## src/rtl/usb_cmd_pkg.sv

```systemverilog
// usb_cmd_pkg: shared constants and state encoding for the USB command
// interpreter (packet headers, opcodes, response status codes, FSM states).
package usb_cmd_pkg;

    localparam logic [15:0] CMD_HDR = 16'hC3A5;
    localparam logic [15:0] RSP_HDR = 16'h5A3C;

    localparam logic [1:0] OP_PING    = 2'd0;
    localparam logic [1:0] OP_WRITE   = 2'd1;
    localparam logic [1:0] OP_READ    = 2'd2;
    localparam logic [1:0] OP_ILLEGAL = 2'd3;

    localparam logic [15:0] ST_OK    = 16'h0000;
    localparam logic [15:0] ST_CSUM  = 16'h0001;
    localparam logic [15:0] ST_BADOP = 16'h0002;

    typedef enum logic [3:0] {
        S_HDR,
        S_CMD,
        S_DATA,
        S_CSUM,
        S_EXEC,
        S_RDATA,
        S_RSP0,
        S_RSP1,
        S_RSP2,
        S_RSP3
    } state_t;

endpackage

```

## src/rtl/usb_cmd_csum.sv

```systemverilog
// usb_cmd_csum: running 16-bit sum of the command and data words of a packet,
// compared against the packet's checksum word. Only instantiated when
// USB_CMD_CSUM_EN is defined.
module usb_cmd_csum (
    input  logic        clk,
    input  logic        rst_n,
    input  logic        clear,
    input  logic        add_en,
    input  logic [15:0] add_data,
    input  logic [15:0] csum_word,
    output logic        match
);

    logic [15:0] sum;

    // Accumulate w1 and w2 modulo 2^16; restart while waiting for a header.
    always_ff @(posedge clk or negedge rst_n) begin
        if (!rst_n) begin
            sum <= 16'h0000;
        end else if (clear) begin
            sum <= 16'h0000;
        end else if (add_en) begin
            sum <= sum + add_data;
        end
    end

    assign match = (sum == csum_word);

endmodule

```

## src/rtl/usb_cmd_interpreter.sv

```systemverilog
// usb_cmd_interpreter: reads 4-word command packets from the host command
// FIFO, executes ping/write/read on a simple register bus and returns a
// 4-word response. Define USB_CMD_CSUM_EN to verify the checksum word;
// otherwise the checksum word is read and discarded.
module usb_cmd_interpreter
    import usb_cmd_pkg::*;
#(
    parameter int ADDR_W    = 8,
    parameter int ERR_CNT_W = 8
) (
    input  logic                 clk,
    input  logic                 rst_n,
    input  logic [15:0]          cmd_fifo_data,
    input  logic                 cmd_fifo_empty,
    output logic                 cmd_fifo_re,
    output logic [15:0]          rsp_fifo_data,
    output logic                 rsp_fifo_we,
    input  logic                 rsp_fifo_full,
    output logic [ADDR_W-1:0]    reg_addr,
    output logic [15:0]          reg_wdata,
    output logic                 reg_we,
    output logic                 reg_re,
    input  logic [15:0]          reg_rdata,
    output logic                 busy,
    output logic [15:0]          pkt_count,
    output logic [ERR_CNT_W-1:0] err_count
);

    state_t      state;
    state_t      state_next;
    logic        rd_pending;
    logic [15:0] w1_q;
    logic [15:0] w2_q;
    logic [15:0] rsp2_q;
    logic [15:0] status_q;
    logic [15:0] exec_status;
    logic        csum_bad;
    logic        hdr_bad;
    logic [1:0]  op;

    assign op      = w1_q[15:14];
    assign busy    = (state != S_HDR);
    assign hdr_bad = (state == S_HDR) && rd_pending && (cmd_fifo_data != CMD_HDR);

`ifdef USB_CMD_CSUM_EN
    logic [15:0] w3_q;
    logic        csum_match;

    usb_cmd_csum u_csum (
        .clk       (clk),
        .rst_n     (rst_n),
        .clear     (state == S_HDR),
        .add_en    (rd_pending && ((state == S_CMD) || (state == S_DATA))),
        .add_data  (cmd_fifo_data),
        .csum_word (w3_q),
        .match     (csum_match)
    );

    assign csum_bad = !csum_match;

    // Hold the received checksum word for the comparison in EXEC.
    always_ff @(posedge clk or negedge rst_n) begin
        if (!rst_n) begin
            w3_q <= 16'h0000;
        end else if (rd_pending && (state == S_CSUM)) begin
            w3_q <= cmd_fifo_data;
        end
    end
`else
    assign csum_bad = 1'b0;
`endif

    // Checksum errors take priority over an illegal opcode.
    always_comb begin
        exec_status = ST_OK;
        if (csum_bad) begin
            exec_status = ST_CSUM;
        end else if (op == OP_ILLEGAL) begin
            exec_status = ST_BADOP;
        end
    end

    // State register.
    always_ff @(posedge clk or negedge rst_n) begin
        if (!rst_n) begin
            state <= S_HDR;
        end else begin
            state <= state_next;
        end
    end

    // Next-state and strobes: one FIFO read in flight at a time, register
    // strobes only in EXEC, response words held until the FIFO accepts them.
    always_comb begin
        state_next    = state;
        cmd_fifo_re   = 1'b0;
        rsp_fifo_we   = 1'b0;
        rsp_fifo_data = 16'h0000;
        reg_we        = 1'b0;
        reg_re        = 1'b0;
        case (state)
            S_HDR, S_CMD, S_DATA, S_CSUM: begin
                if (rd_pending) begin
                    case (state)
                        S_HDR:   state_next = (cmd_fifo_data == CMD_HDR) ? S_CMD : S_HDR;
                        S_CMD:   state_next = S_DATA;
                        S_DATA:  state_next = S_CSUM;
                        default: state_next = S_EXEC;
                    endcase
                end else begin
                    cmd_fifo_re = !cmd_fifo_empty;
                end
            end
            S_EXEC: begin
                if (exec_status == ST_OK) begin
                    reg_we = (op == OP_WRITE);
                    reg_re = (op == OP_READ);
                end
                state_next = S_RDATA;
            end
            S_RDATA: begin
                state_next = S_RSP0;
            end
            S_RSP0: begin
                rsp_fifo_data = RSP_HDR;
                rsp_fifo_we   = !rsp_fifo_full;
                if (!rsp_fifo_full) state_next = S_RSP1;
            end
            S_RSP1: begin
                rsp_fifo_data = w1_q;
                rsp_fifo_we   = !rsp_fifo_full;
                if (!rsp_fifo_full) state_next = S_RSP2;
            end
            S_RSP2: begin
                rsp_fifo_data = rsp2_q;
                rsp_fifo_we   = !rsp_fifo_full;
                if (!rsp_fifo_full) state_next = S_RSP3;
            end
            S_RSP3: begin
                rsp_fifo_data = status_q;
                rsp_fifo_we   = !rsp_fifo_full;
                if (!rsp_fifo_full) state_next = S_HDR;
            end
            default: begin
                state_next = S_HDR;
            end
        endcase
    end

    // Capture packet words and build the response payload and status.
    always_ff @(posedge clk or negedge rst_n) begin
        if (!rst_n) begin
            rd_pending <= 1'b0;
            w1_q       <= 16'h0000;
            w2_q       <= 16'h0000;
            rsp2_q     <= 16'h0000;
            status_q   <= ST_OK;
            reg_addr   <= '0;
            reg_wdata  <= 16'h0000;
        end else begin
            rd_pending <= cmd_fifo_re;
            if (rd_pending && (state == S_CMD)) begin
                w1_q     <= cmd_fifo_data;
                reg_addr <= cmd_fifo_data[ADDR_W-1:0];
            end
            if (rd_pending && (state == S_DATA)) begin
                w2_q      <= cmd_fifo_data;
                reg_wdata <= cmd_fifo_data;
            end
            if (state == S_EXEC) begin
                status_q <= exec_status;
                rsp2_q   <= (exec_status == ST_OK) ? w2_q : 16'h0000;
            end
            if ((state == S_RDATA) && (status_q == ST_OK) && (op == OP_READ)) begin
                rsp2_q <= reg_rdata;
            end
        end
    end

    // Packet counter wraps; error counter saturates at all-ones.
    always_ff @(posedge clk or negedge rst_n) begin
        if (!rst_n) begin
            pkt_count <= 16'h0000;
            err_count <= '0;
        end else begin
            if ((state == S_EXEC) && (exec_status == ST_OK)) begin
                pkt_count <= pkt_count + 16'd1;
            end
            if (hdr_bad || ((state == S_EXEC) && (exec_status != ST_OK))) begin
                if (err_count != {ERR_CNT_W{1'b1}}) begin
                    err_count <= err_count + ERR_CNT_W'(1);
                end
            end
        end
    end

endmodule

```

## config.mk

```make
export PLATFORM = asap7
export DESIGN_NAME = usb_cmd_interpreter
export DESIGN_NICKNAME = d
export VERILOG_FILES = /design/src/rtl/usb_cmd_pkg.sv /design/src/rtl/usb_cmd_csum.sv /design/src/rtl/usb_cmd_interpreter.sv
export SDC_FILE = /design/constraint.sdc
export NUM_CORES = 1
export LEC_CHECK = 0
export ABC_CLOCK_PERIOD_IN_PS = 450
export BUFFER_PORTS_ARGS = -buffer_cell BUFx2_ASAP7_75t_R
export CAP_MARGIN = 5
export CORE_ASPECT_RATIO = 0.9
export CORE_MARGIN = 2
export CORE_UTILIZATION = 45
export CORNER = WC
export DETAILED_ROUTE_END_ITERATION = 10
export GPL_ROUTABILITY_DRIVEN = 0
export PLACE_DENSITY = 0.69
export SYNTH_ARGS = -nofsm -noshare
export SYNTH_HDL_FRONTEND = slang
export SYNTH_SLANG_ARGS = --single-unit
```

## constraint.sdc

```tcl
# times in ps, capacitances in fF
create_clock -name clk -period 450 [get_ports clk]
set_clock_uncertainty 10 [all_clocks]
set_input_delay 45 -clock clk [delete_from_list [all_inputs] [get_ports clk]]
set_output_delay 45 -clock clk [all_outputs]
set_load 0.5 [all_outputs]
```

## asap7_excerpts/config.mk

```make
# From asap7/config.mk (excerpt)
# The design's config.mk overrides what is set with ?=.
export DONT_USE_CELLS          = *x1p*_ASAP7* *xp*_ASAP7*
export DONT_USE_CELLS          += SDF* ICG*
export PLACE_DENSITY ?= 0.60
export MIN_ROUTING_LAYER       ?= M2
export MIN_CLK_ROUTING_LAYER   ?= M4
export MAX_ROUTING_LAYER       ?= M7
```

## asap7_excerpts/tech.lef

```lef
# From asap7/lef/asap7_tech_1x_201209.lef (excerpt)
LAYER M1
  TYPE ROUTING ;
  DIRECTION VERTICAL ;
  PITCH 0.036 ;
  WIDTH 0.018 ;
END M1
LAYER M2
  TYPE ROUTING ;
  DIRECTION HORIZONTAL ;
  WIDTH 0.018 ;
  PITCH 0.045 0.036 ;
END M2
LAYER M3
  TYPE ROUTING ;
  DIRECTION VERTICAL ;
  PITCH 0.036 ;
  WIDTH 0.018 ;
END M3
LAYER M4
  TYPE ROUTING ;
  DIRECTION HORIZONTAL ;
  PITCH 0.048 ;
  WIDTH 0.024 ;
END M4
LAYER M5
  TYPE ROUTING ;
  DIRECTION VERTICAL ;
  PITCH 0.048 ;
  WIDTH 0.024 ;
END M5
LAYER M6
  TYPE ROUTING ;
  DIRECTION HORIZONTAL ;
  PITCH 0.064 ;
  WIDTH 0.032 ;
END M6
LAYER M7
  TYPE ROUTING ;
  DIRECTION VERTICAL ;
  PITCH 0.064 ;
  WIDTH 0.032 ;
  TYPE ROUTING ;
  DIRECTION VERTICAL ;
END M7
# From asap7/lef/asap7sc7p5t_28_R_1x_220121a.lef (excerpt)
SITE asap7sc7p5t
  CLASS CORE ;
  SIZE 0.054 BY 0.270 ;
END asap7sc7p5t
```

## asap7_excerpts/setRC.tcl

```tcl
# From asap7/setRC.tcl (excerpt)
# kohm/um and fF/um, for estimates until the routed wires are extracted.
set_layer_rc -layer M2 -resistance 4.62311E-02 -capacitance 1.84542E-01
set_layer_rc -layer M3 -resistance 3.63251E-02 -capacitance 1.53955E-01
set_layer_rc -layer M4 -resistance 2.03083E-02 -capacitance 1.89434E-01
set_layer_rc -layer M5 -resistance 1.93005E-02 -capacitance 1.71593E-01
set_layer_rc -layer M6 -resistance 1.18619E-02 -capacitance 1.76146E-01
set_layer_rc -layer M7 -resistance 1.25311E-02 -capacitance 1.47030E-01
set_wire_rc -signal -resistance 3.23151E-02 -capacitance 1.73323E-01
set_wire_rc -clock -resistance 5.13971E-02 -capacitance 1.44549E-01
```

## asap7_excerpts/cells.lib

```liberty
/* An excerpt, not the whole library; the values are those that the flow read. It holds, for a
   selection of cell families, the type with the most instances after synthesis of the first run. It
   also covers part of the worst setup path after synthesis of the first run. Some of that path's
   arcs have their delay table, with only the index points near the path's slews and loads. Of an
   arc's conditions, only those that set its delay on the path are kept. Units and nominal
   conditions, the same in each file, are given once. Everything else is left out. */
/* asap7/lib/NLDM/asap7sc7p5t_INVBUF_RVT_SS_nldm_220122.lib.gz */
library (asap7sc7p5t_INVBUF_RVT_SS_nldm_211120) {
  delay_model : table_lookup;
  capacitive_load_unit (1,ff);
  leakage_power_unit : "1pW";
  time_unit : "1ps";
  voltage_unit : "1V";
  nom_temperature : 100;
  nom_voltage : 0.63;
  operating_conditions (PVT_0P63V_100C) {
    process : 1;
    temperature : 100;
    voltage : 0.63;
  }
  lu_table_template (delay_template_7x7_x1) {
    variable_1 : input_net_transition;
    variable_2 : total_output_net_capacitance;
  }
  cell (BUFx6f_ASAP7_75t_R) {
    area : 0.1458;
    pin (Y) {
      direction : output;
      function : "A";
      timing () {
        related_pin : "A";
        timing_sense : positive_unate;
        timing_type : combinational;
        cell_fall (delay_template_7x7_x1) {
          index_1 ("20, 40");
          index_2 ("2.88, 5.76");
          values ( \
            "28.8082, 32.1925", \
            "35.6888, 39.0962" \
          );
        }
      }
    }
    pin (A) {
      direction : input;
      capacitance : 1.11924;
    }
  }
  cell (INVx1_ASAP7_75t_R) {
    area : 0.04374;
    leakage_power () {
      value : 707.158;
    }
    pin (Y) {
      direction : output;
      function : "!A";
    }
    pin (A) {
      direction : input;
      capacitance : 0.578766;
    }
  }
}
/* asap7/lib/NLDM/asap7sc7p5t_OA_RVT_SS_nldm_211120.lib.gz */
library (asap7sc7p5t_OA_RVT_SS_nldm_211120) {
  lu_table_template (delay_template_7x7_x1) {
    variable_1 : input_net_transition;
    variable_2 : total_output_net_capacitance;
  }
  cell (OA211x2_ASAP7_75t_R) {
    area : 0.11664;
    pin (Y) {
      direction : output;
      function : "(A1 * B * C) + (A2 * B * C)";
      timing () {
        related_pin : "A2";
        timing_sense : positive_unate;
        timing_type : combinational;
        cell_fall (delay_template_7x7_x1) {
          index_1 ("5, 10, 20, 40");
          index_2 ("1.44, 2.88, 5.76");
          values ( \
            "48.666, 54.7872, 64.5092", \
            "50.0065, 56.1222, 65.7965", \
            "52.4528, 58.554, 68.2722", \
            "58.2497, 64.3504, 74.0541" \
          );
        }
      }
      timing () {
        related_pin : "C";
        timing_sense : positive_unate;
        timing_type : combinational;
        when : "(A1 * A2 * B)";
        cell_fall (delay_template_7x7_x1) {
          index_1 ("10, 20, 40, 80");
          index_2 ("1.44, 2.88");
          values ( \
            "56.8892, 63.1709", \
            "60.2558, 66.5479", \
            "67.6786, 73.9354", \
            "82.7357, 88.9136" \
          );
        }
      }
    }
    pin (A1) {
      direction : input;
      capacitance : 0.452518;
    }
    pin (A2) {
      direction : input;
      capacitance : 0.481403;
    }
    pin (B) {
      direction : input;
      capacitance : 0.364942;
    }
    pin (C) {
      direction : input;
      capacitance : 0.375156;
    }
  }
  cell (OA21x2_ASAP7_75t_R) {
    area : 0.10206;
    leakage_power () {
      value : 2495.68;
    }
    pin (Y) {
      direction : output;
      function : "(A1 * B) + (A2 * B)";
    }
    pin (A1) {
      direction : input;
      capacitance : 0.513005;
    }
    pin (A2) {
      direction : input;
      capacitance : 0.542924;
    }
    pin (B) {
      direction : input;
      capacitance : 0.531608;
    }
  }
}
/* asap7/lib/NLDM/asap7sc7p5t_SEQ_RVT_SS_nldm_220123.lib */
library (asap7sc7p5t_SEQ_RVT_SS_nldm_220123) {
  lu_table_template (delay_template_7x7) {
    variable_1 : input_net_transition;
    variable_2 : total_output_net_capacitance;
  }
  cell (DFFASRHQNx1_ASAP7_75t_R) {
    area : 0.37908;
    leakage_power () {
      value : 4004.39;
    }
    pin (QN) {
      direction : output;
      function : "IQN";
      timing () {
        related_pin : "CLK";
        timing_sense : non_unate;
        timing_type : rising_edge;
        cell_fall (delay_template_7x7) {
          index_1 ("5, 10, 20");
          index_2 ("2.88, 5.76");
          values ( \
            "103.894, 124.444", \
            "105.75, 126.286", \
            "109.433, 129.978" \
          );
        }
      }
    }
    pin (CLK) {
      direction : input;
      capacitance : 0.433982;
    }
    pin (D) {
      direction : input;
      capacitance : 0.527811;
    }
    pin (RESETN) {
      direction : input;
      capacitance : 0.704025;
    }
    pin (SETN) {
      direction : input;
      capacitance : 1.02641;
    }
    ff (IQN,IQNN) {
      clear : "!SETN";
      clocked_on : "CLK";
      next_state : "!D";
      preset : "!RESETN";
    }
  }
}
/* asap7/lib/NLDM/asap7sc7p5t_SIMPLE_RVT_SS_nldm_211120.lib.gz */
library (asap7sc7p5t_SIMPLE_RVT_SS_nldm_211120) {
  lu_table_template (delay_template_7x7_x1) {
    variable_1 : input_net_transition;
    variable_2 : total_output_net_capacitance;
  }
  cell (NAND2x1_ASAP7_75t_R) {
    area : 0.08748;
    leakage_power () {
      value : 1019.9;
    }
    pin (Y) {
      direction : output;
      function : "(!A) + (!B)";
    }
    pin (A) {
      direction : input;
      capacitance : 0.924899;
    }
    pin (B) {
      direction : input;
      capacitance : 0.924444;
    }
  }
  cell (OR3x1_ASAP7_75t_R) {
    area : 0.08748;
    leakage_power () {
      value : 1201.74;
    }
    pin (Y) {
      direction : output;
      function : "(A) + (B) + (C)";
    }
    pin (A) {
      direction : input;
      capacitance : 0.549179;
    }
    pin (B) {
      direction : input;
      capacitance : 0.510903;
    }
    pin (C) {
      direction : input;
      capacitance : 0.511424;
    }
  }
  cell (OR4x1_ASAP7_75t_R) {
    area : 0.10206;
    pin (Y) {
      direction : output;
      function : "(A) + (B) + (C) + (D)";
      timing () {
        related_pin : "D";
        timing_sense : positive_unate;
        timing_type : combinational;
        cell_fall (delay_template_7x7_x1) {
          index_1 ("40, 80");
          index_2 ("0.72, 1.44, 2.88");
          values ( \
            "62.8918, 69.2171, 79.3043", \
            "68.3739, 74.7798, 84.9038" \
          );
        }
      }
    }
    pin (A) {
      direction : input;
      capacitance : 0.553988;
    }
    pin (B) {
      direction : input;
      capacitance : 0.50988;
    }
    pin (C) {
      direction : input;
      capacitance : 0.505853;
    }
    pin (D) {
      direction : input;
      capacitance : 0.524946;
    }
  }
  cell (XNOR2x1_ASAP7_75t_R) {
    area : 0.17496;
    pin (Y) {
      direction : output;
      function : "(A * B) + (!A * !B)";
      timing () {
        related_pin : "B";
        timing_sense : negative_unate;
        timing_type : combinational;
        when : "!A";
        cell_rise (delay_template_7x7_x1) {
          index_1 ("20, 40, 80");
          index_2 ("0.72, 1.44");
          values ( \
            "18.6137, 23.3377", \
            "22.6811, 28.1263", \
            "28.1517, 34.8393" \
          );
        }
      }
    }
    pin (A) {
      direction : input;
      capacitance : 1.3931;
    }
    pin (B) {
      direction : input;
      capacitance : 1.40192;
    }
  }
}
```

Cells and area after synthesis of the first run, for the excerpt's cell types:

Cells by type
* DFFASRHQNx1: number 78, total area 29.568 um^2
* INVx1: number 76, total area 3.324 um^2
* NAND2x1: number 40, total area 3.499 um^2
* OA21x2: number 34, total area 3.470 um^2
* OR3x1: number 31, total area 2.712 um^2
* OA211x2: number 19, total area 2.216 um^2
* OR4x1: number 10, total area 1.021 um^2
* XNOR2x1: number 4, total area 0.700 um^2
* BUFx6f: number 2, total area 0.292 um^2
* types not in the excerpt (20): number 145, total area 15.601 um^2
* total: number 439, total area 62.402 um^2

Worst setup path after synthesis of the first run, arc by arc:

Ideal clock, no wire load.

* path type: reg2reg
* clock arrival at the launching flip-flop: 0.0 ps

Arc by arc
* DFFASRHQNx1: pins CLK->QN, edges rise->fall, input slew 0.0 ps, fanout 4, load 3.01 fF, cell delay 102.9 ps, arrival at the output 102.9 ps
* OR4x1: pins D->Y, edges fall->fall, input slew 61.3 ps, fanout 3, load 1.94 fF, cell delay 75.7 ps, arrival at the output 178.6 ps
* OR5x1: pins E->Y, edges fall->fall, input slew 35.3 ps, fanout 2, load 0.87 fF, cell delay 77.6 ps, arrival at the output 256.2 ps
* OA211x2: pins C->Y, edges fall->fall, input slew 28.6 ps, fanout 1, load 1.12 fF, cell delay 62.0 ps, arrival at the output 318.2 ps
* BUFx6f: pins A->Y, edges fall->fall, input slew 22.9 ps, fanout 6, load 3.76 fF, cell delay 30.8 ps, arrival at the output 349.0 ps
* OA211x2: pins A2->Y, edges fall->fall, input slew 13.8 ps, fanout 2, load 2.29 fF, cell delay 54.5 ps, arrival at the output 403.6 ps
* XNOR2x1: pins B->Y, edges fall->rise, input slew 28.8 ps, fanout 1, load 0.53 fF, cell delay 19.1 ps, arrival at the output 422.6 ps

* arrival: 422.6 ps
* required time: 399.4 ps
* slack: -23.2 ps

==> impl_metrics.tcl, run 1 <==
set metrics [dict create \
    final_cells 831 \
    report.final.slew_viol_count 0 \
    hold_violations 0 \
    reg2reg_depth 6 \
    ys_types 29 \
    setup_viol 23 \
    netlist_instances 439 \
    finalCritPeriodShare 1.05 \
    hold_depth 4 \
    cp_max_fo 5 \
    powerDensity_nw_per_um2 9590 \
    io_buffers 104 \
    dpl.cell_count 704 \
    fp.coreArea_um2 133 \
    maxCapViolations 0 \
    post_drt_wl_per_cell_um 2.13 \
    relSlewSlack 0.675 \
    finalPower_mw 0.845 \
    ctsHtreeMaxLevel 3 \
    rows 40 \
    vias 5498 \
    grt_overflow 0 \
    required_ps 505 \
    hpwl_um 1170 \
    viasPerCell 6.62 \
    crit_path_end_kind "register" \
    ant_nets 0 \
    fp.dieArea_um2 249 \
    rsz0062_at_grt "yes" \
    startpoint "state[2]" \
    grt_use_total 0.0838 \
    critPathKind "register to register" \
    die_y_um 15.2 \
    synthToLayoutAreaGrowth_pct 41.1 \
    crit_arrival_ps 528 \
    numCtsBuffers 9 \
    fillCellCount 690 \
    ys_warn_count 1 \
    cts_tree "built" \
    grt_max_degree 38 \
    avgSynthCellArea_um2 0.142 \
    critPathLaunchType "register" \
    synth_area_um2 62.4 \
    clockRootBuffer "BUFx4" \
    drc 0 \
    cts.clk_slew.worst_paths_ps 36 \
    path_cells "BUFx3 -> BUFx2 -> OR5x1 -> OR5x1 -> OR4x1 -> XNOR2x1" \
    cpPeakStageDelay_ps 101 \
    io_pins 105 \
    violations "setup timing" \
    cts_sinks 78 \
    multi_input_area_um2 27.7 \
    crit_top_cell "OR5x1" \
    critPathTopFamily "simple AND/OR/NAND/NOR gates" \
    fmax_mhz 2110 \
    final_design_area_no_fill_um2 88.1 \
    die_w_um 16.4 \
    period_needed_ps 473 \
    worstSkewPairLatency_ps 95 \
    r2r-start "state[2]" \
    max-vdd-ir-drop_uv 3070 \
    outcome "complete, but fails checks" \
    dpl_cell_area_um2 76.3 \
    worstMarginPinSlew_ps 104 \
    ys_ff_latch 78 \
    antenna_cells 0 \
    timing.final.ws_setup_ps -23.3 \
    tns_ps -314 \
    power.leakage_nw 953 \
    layout-drive-gt1-share 0.477 \
    initial_core_util 0.469 \
    grt_pass1_vias 4938 \
    layout.area.seq_um2 29.6 \
    drt_iter0_drc 139 \
    grt_pass1_wl_um 2640 \
    clockBufferDepth 2 \
    synth-seq-area-share 0.474 \
    cpMaxStageDelayCell "DFFASRHQNx1" \
    hold_path.class "primary input to register" \
    cp.buffers_inverters 2 \
    first_pass_iters 4 \
    totalWireLength_um 1770 \
    crit_cells 6 \
    nNetsFinal 782 \
    min-delay-start "rsp_fifo_full" \
]
synth_stat cells:
cell type / number / area [um^2]
AOI211x1: 2 / 0.350
NAND2x1: 40 / 3.50
OR5x1: 7 / 0.816
AOI22x1: 1 / 0.146
AND2x2: 6 / 0.525
OR4x1: 10 / 1.02
XNOR2x2: 15 / 2.41
AO21x1: 12 / 1.05
BUFx6f: 2 / 0.292
OR2x2: 4 / 0.350
OA21x2: 34 / 3.47
AND5x1: 1 / 0.117
AND3x1: 5 / 0.437
NOR3x1: 1 / 0.160
OAI22x1: 9 / 1.31
NOR2x1: 5 / 0.437
TIEHIx1: 1 / 0.0437
OAI21x1: 15 / 1.75
DFFASRHQNx1: 78 / 29.6
OA211x2: 19 / 2.22
BUFx3: 1 / 0.0875
AND4x1: 6 / 0.612
BUFx2: 31 / 2.26
AOI21x1: 20 / 2.33
AO22x1: 2 / 0.262
OR3x1: 31 / 2.71
NOR2x2: 1 / 0.146
XNOR2x1: 4 / 0.700
INVx1: 76 / 3.32
metal layers:
layer	global-route usage	wire length, um	vias up
M1	-	-	1987
M2	0.179	585	2986
M3	0.169	865	455
M4	0.0430	262	70
M5	0.0187	58	0
M6	0	0	0
M7	0	0	-
registers in the layout, summed over array words and instances, names as in the netlist:
name and count:
err_count 8, rsp2_q 16, w1_q 9, reg_addr 7
state 4, w2_q 16, pkt_count 16, status_q 1
rd_pending 1
what timing repair did:
item                                    in CTS  in global routing
cloned                                       3                  4
hold buffers                                69                  7
pin swaps                                   13                 14
endpoints found under the setup margin      35                 44
hold endpoints to repair                    87                 12
setup buffers                               22                  7
layout make-up:
| type | count | share of cell area |
|---|---|---|
| flip-flops and latches | 78 | 0.336 |
| multi-input cells | 253 | 0.314 |
| repair buffers | 250 | 0.225 |
| tie cells | 78 | 0.0387 |
| inverters | 76 | 0.0384 |
| well taps | 80 | 0.0265 |
| clock buffers | 14 | 0.0192 |
| clock inverters | 2 | 0.00182 |
final timing paths:
path / slack, ps / to
max: -23 / pkt_count[15]
min: 6 / state[3]
max reg2reg: -23 / pkt_count[15]
min reg2reg: 81 / status_q[1]
max in group asynchronous: 366 / w1_q[10]
min in group asynchronous: 18 / pkt_count[1]
stage by stage:
step	utilization	setup slack (ps)	hold WS, ps
2_1_floorplan	-	-14.6	6.75
4_1_cts	0.649	-16.4	0.0820
5_1_grt	0.662	-34.3	0.352
6_report	0.662	-23.3	5.79
3_5_place_dp	0.574	-6.77	67.5
3_3_place_gp	0.574	-1.53	66.5
cell usage in the layout (no fill, tap or decap), types with 10 or more instances in the layout:
cell type / count
AO21x1: 12
BUFx3: 29
OR3x1: 30
AOI21x1: 20
DFFASRHQNx1: 78
NAND2x1: 36
OA211x2: 19
TIEHIx1: 78
BUFx6f: 16
OA21x2: 34
BUFx2: 205
OAI21x1: 15
INVx1: 74
OR4x1: 10
XNOR2x2: 15
worst min-delay path: stages:
cell and delay (ps):
BUFx2 23, BUFx2 37, OAI21x1 21, OAI21x1 10
cell families after synthesis:
kind of cell,count (synthesis),synth area share
AOI/OAI and AO/OA,114,0.207
xor gates and xnor gates,19,0.0498
buffers and inverters,110,0.0956
DFF,78,0.474
other,1,0.000701
and+or+nand+nor,117,0.174
report_power, final:
group	internal [mW]	switching, mW	total, mW
clock	0.0547	0.0560	0.111
combinational	0.237	0.192	0.429
sequential	0.245	0.0594	0.305
No activity file was read; power rests on OpenSTA's default activity.
==> run 2, diff against run 1 <==
Settings changed: CAP_MARGIN 5 to 20, CORE_ASPECT_RATIO 0.9 to unset.
==> impl_metrics.tcl, run 2 (same netlist as run 1, synthesis figures left out) <==
set metrics [dict create \
    outcome "complete, but fails checks" \
    violations "setup timing" \
    io_buffers 104 \
    p_sw_frac 0.359 \
    crit_path_end_kind "primary output" \
    required_ps 395 \
    hold_path.class "primary input to register" \
    p_seq_frac 0.370 \
    finalPower_mw 0.823 \
    finalCoreUtilization 0.635 \
    whs_ps 3.83 \
    cts_sinks 78 \
    power.leakage_nw 911 \
    p_int_mw 0.527 \
    largestRegisters "pkt_count x16, rsp2_q x16, w2_q x16" \
    max-vdd-ir-drop_uv 3530 \
    worstMarginPinSlew_ps 139 \
    hpwl_um 1170 \
    post_drt_wl_per_cell_um 2.07 \
    drc 0 \
    dpl_cell_area_um2 76.2 \
    startpoint "state[2]" \
    dpl.cell_count 709 \
    totalWireLength_um 1690 \
    initial_core_util 0.459 \
    worst-r2r-setup-slack_ps -19 \
    report.final.slew_viol_count 0 \
    first_pass_iters 3 \
    fp.coreArea_um2 136 \
    critPathLaunchType "register" \
    ant_nets 0 \
    crit_arrival_ps 438 \
    rows 43 \
    final_common_cell "BUFx2" \
    cts.clk_slew.worst_paths_ps 37 \
    fillCellCount 705 \
    fmax_mhz 2030 \
    final_design_area_no_fill_um2 86.4 \
    r2r-start "state[2]" \
    timing.final.ws_setup_ps -43.0 \
    rsz0062_at_grt "yes" \
    cts_tree "built" \
    drt_iter0_drc 156 \
    finalCritPeriodShare 1.10 \
    grt_pass1_wl_um 2560 \
    tns_ps -655 \
    period_needed_ps 493 \
    dp_slack_ps -15.6 \
    final_cell_mix "199 x BUFx2, 78 x DFFASRHQNx1, 78 x TIEHIx1" \
    worstSkewPairLatency_ps 94 \
    nNetsFinal 766 \
    relSlewSlack 0.567 \
    wl_m3_um 836 \
    grt_overflow 0 \
    p_switching_mw 0.295 \
    grt_max_degree 39 \
    wl_m4_um 229 \
    timing.rr.end "pkt_count[15]" \
    io_pins 105 \
    maxCapViolations 0 \
    clockBufferDepth 2 \
    layout-drive-gt1-share 0.461 \
    viasPerCell 6.53 \
    setup_viol 32 \
    powerDensity_nw_per_um2 9520 \
    numCtsBuffers 9 \
    reg2reg_depth 5 \
    final_cells 819 \
    hold_violations 0 \
    grt_pass1_vias 4902 \
    clock_power_share 0.130 \
    antenna_cells 0 \
    drt-m2-wl_um 552 \
    grt_use_total 0.0813 \
    synthToLayoutAreaGrowth_pct 38.5 \
    fp.dieArea_um2 249 \
    vias 5345 \
    clockRootBuffer "BUFx4" \
    cp_max_fo 5 \
    die_y_um 15.8 \
    crit_end "rsp_fifo_data[11]" \
    critPathKind "register to primary output" \
    top_layer "M5" \
    combPwrFrac 0.499 \
    die_w_um 15.8 \
    ctsHtreeMaxLevel 3 \
]
## run 2: changes by cell type in the layout (fill, tap and decap cells not counted), sizes merged
cell	change
BUF	-16
INV	-2
## run 2: worst min path at each step
stage	from	cells after the start	slack, ps	end
after detailed placement	reg_rdata[3]	3	68	rsp2_q[3]
after global routing	cmd_fifo_data[14]	3	0.4	w1_q[14]
final	rsp_fifo_full	4	4	state[3]
after CTS	cmd_fifo_data[5]	3	0.08	w2_q[5]
after global placement	reg_rdata[4]	3	68	rsp2_q[4]
after floorplan	rst_n	0	7	err_count[0]
## run 2: cell type report
class	count	area [um^2]	share of cell area
sequential	78	29.6	0.342
multi-input combinational	253	27.6	0.319
timing repair buffer	234	18.3	0.211
tie	78	3.41	0.0395
inverter	76	3.34	0.0386
tap	86	2.51	0.0290
clock buffer	14	1.72	0.0199
## run 2: repair_timing
action | CTS | global route
pin swaps | 14 | 17
hold buffers | 57 | 10
gates cloned | 2 | 2
setup buffers | 17 | 9
hold endpoints to repair | 88 | 17
endpoints found under the setup margin | 37 | 49
## run 2: per-layer routing
layer	global-route usage	vias to the layer above
M7	0	-
M3	0.169	427
M5	0.0248	0
M6	0	0
M1	-	1951
M4	0.0371	78
M2	0.166	2889
## run 2: worst max-delay path: stages (launching register included)
cell and delay [ps]:
DFFASRHQNx1 110, BUFx3 48, NAND2x2 16, OR3x1 64, BUFx3 50, OAI21x1 22
BUFx2 32
## run 2: power groups by stage
stage | Sequential, mW | Clock [mW] | Combinational (mW)
after floorplan | 0.305 | 0 | 0.265
after global placement | 0.306 | 0 | 0.361
after detailed placement | 0.307 | 0 | 0.366
after CTS | 0.304 | 0.107 | 0.401
after global routing | 0.309 | 0.112 | 0.433
final | 0.305 | 0.107 | 0.411
==> run 3, diff against run 2 <==
Settings changed: ABC_AREA set to 1, PLACE_DENSITY 0.69 to 0.68.
==> impl_metrics.tcl, run 3 <==
set metrics [dict create \
    final_cell_mix "173 x BUFx2, 78 x INVx1, 78 x DFFASRHQNx1, 78 x TIEHIx1, 70 x NOR2x1" \
    post_drt_wl_per_cell_um 1.94 \
    fp.dieArea_um2 267 \
    synth-simple-area-share 0.261 \
    cp_max_fo 5 \
    finalCoreUtilization 0.620 \
    clockBufferDepth 2 \
    grt_pass1_vias 4834 \
    grt_use_total 0.0735 \
    vias 5430 \
    crit_path_end_kind "primary output" \
    synthToLayoutAreaGrowth_pct 34.7 \
    ys_types 34 \
    grt_overflow 0 \
    avgSynthCellArea_um2 0.137 \
    fp.coreArea_um2 149 \
    layout-drive-gt1-share 0.392 \
    max-vdd-ir-drop_uv 2960 \
    crit_arrival_ps 432 \
    yosysTopAreaCell "DFFASRHQNx1" \
    finalCritPeriodShare 1.08 \
    path_cells "AND2x2 -> NAND2x2 -> INVx3 -> BUFx6f -> AO32x1 -> BUFx3" \
    synth_top_area_frac 0.431 \
    cts.clk_slew.worst_paths_ps 37 \
    io_pins 105 \
    final_common_cell "BUFx2" \
    relSlewSlack 0.465 \
    startpoint "state[2]" \
    antenna_cells 0 \
    die_y_um 16.3 \
    cpPeakStageDelay_ps 115 \
    largestRegisters "pkt_count x16, rsp2_q x16, w2_q x16" \
    cts_sinks 78 \
    yosys-top-cells-area "DFFASRHQNx1 43%, NOR2x1 9.6%, AOI21x1 5.8%" \
    drt_iter0_drc 135 \
    worstSkewPairLatency_ps 93 \
    synth_compound_area_frac 0.175 \
    numCtsBuffers 9 \
    layout.area.seq_um2 29.6 \
    rsz0062_at_grt "yes" \
    synth.most_common_cell "INVx1" \
    hpwl_um 1240 \
    drt-m2-wl_um 575 \
    powerDensity_nw_per_um2 8970 \
    ys_warn_count 1 \
    maxCapViolations 0 \
    fmax_mhz 2060 \
    synth_flop_cell "DFFASRHQNx1" \
    cts_tree "built" \
    required_ps 395 \
    totalWireLength_um 1700 \
    synth_common_cells "81 x INVx1, 78 x DFFASRHQNx1, 75 x NOR2x1, 44 x AO21x1, 34 x AOI21x1" \
    initial_core_util 0.460 \
    hold_violations 0 \
    async_flop_share 1.00 \
    wl_m3_um 847 \
    synth_comb_area_leader "simple AND/OR/NAND/NOR gates" \
    whs_ps 4.52 \
    cp.buffers_inverters 3 \
    power.leakage_nw 1030 \
    viasPerCell 6.22 \
    synth_area_um2 68.6 \
    min-delay-start "reg_rdata[12]" \
    critPathTopFamily "flip-flops" \
    worstMarginPinSlew_ps 171 \
    ant_nets 0 \
    grt_max_degree 54 \
    synth-xor-area-share 0.0306 \
    rows 45 \
    setup_viol 32 \
    first_pass_iters 4 \
    drc 0 \
    clockRootBuffer "BUFx4" \
    multi_input_area_um2 32.9 \
    wl_m4_um 194 \
    outcome "complete, but fails checks" \
    ctsHtreeMaxLevel 3 \
    report.final.slew_viol_count 0 \
    nNetsFinal 814 \
    ys_ff_latch 78 \
    critPathKind "register to primary output" \
    die_w_um 16.3 \
    io_buffers 104 \
    timing.final.ws_setup_ps -36.6 \
    period_needed_ps 487 \
    fillCellCount 765 \
    r2r-start "state[2]" \
    dp_slack_ps 16.9 \
    worst-r2r-setup-slack_ps -11 \
    grt_pass1_wl_um 2510 \
    violations "setup timing" \
    cpMaxStageDelayCell "DFFASRHQNx1" \
    synth-seq-area-share 0.431 \
    synthAdderAreaFrac 0 \
    critPathLaunchType "register" \
    hold_path.class "primary input to register" \
    netlist_instances 500 \
]
## run 3: area by class of cell
cell class	count	share of cell area
multi-input cells	304	0.356
repair buffers	219	0.192
tie cells	78	0.0369
flip-flops and latches	78	0.320
inverters	88	0.0443
well taps	90	0.0284
clock inverters	1	0.000789
clock buffers	15	0.0211
## run 3: power breakdown
part           switching [mW]  internal (mW)
logic                   0.240          0.213
clock network          0.0547         0.0639
registers              0.0319          0.225
## run 3: cells by family (layout without fill, tap and decap cells)
kind of cell / count (synthesis) / count (layout)
xor gates and xnor gates: 13 / 13
other: 1 / 78
DFF: 78 / 78
AOI/OAI and AO/OA: 112 / 112
and+or+nand+nor: 177 / 179
buffers and inverters: 119 / 323
## run 3: routing by layer
layer	vias to the layer above	part of all wire	track usage
M1	2050	-	-
M7	-	0	0
M6	0	0	0
M2	2934	0.34	0.155
M5	0	0.047	0.0257
M3	367	0.50	0.148
M4	79	0.11	0.0295
## run 3: worst min-delay path: stages
cell	delay (ps)
BUFx2	24
BUFx2	29
AOI21x1	20
AOI21x1	14
## run 3: worst paths after layout
| kind | end | cells past startpoint |
|---|---|---|
| worst min-delay path | rsp2_q[12] | 4 |
| worst min register to register | pkt_count[8] | 1 |
| worst max register to register | rsp2_q[3] | 9 |
| worst max-delay path | rsp_fifo_data[13] | 6 |
| min in group asynchronous | rsp2_q[13] | 4 |
| max in group asynchronous | pkt_count[15] | 4 |
## run 3: timing repair
action                                  CTS  global route
cloned                                    0             4
gates resized for setup                  28            35
endpoints found under the setup margin   19            28
endpoints found under the hold margin    74             6
hold buffers                             62             6
setup buffers                            15            14
pin swaps                                 7            13
## run 3: per-stage QoR
stage | cell area [um^2] | power [mW] | cells | setup TNS (ps)
2_1_floorplan | 72.0 | 0.567 | 577 | 0
3_3_place_gp | 80.9 | 0.646 | 757 | 0
3_5_place_dp | 80.9 | 0.651 | 757 | 0
4_1_cts | 89.3 | 0.798 | 850 | -485
5_1_grt | 92.4 | 0.861 | 873 | -1414
6_report | 92.4 | 0.829 | 873 | -608
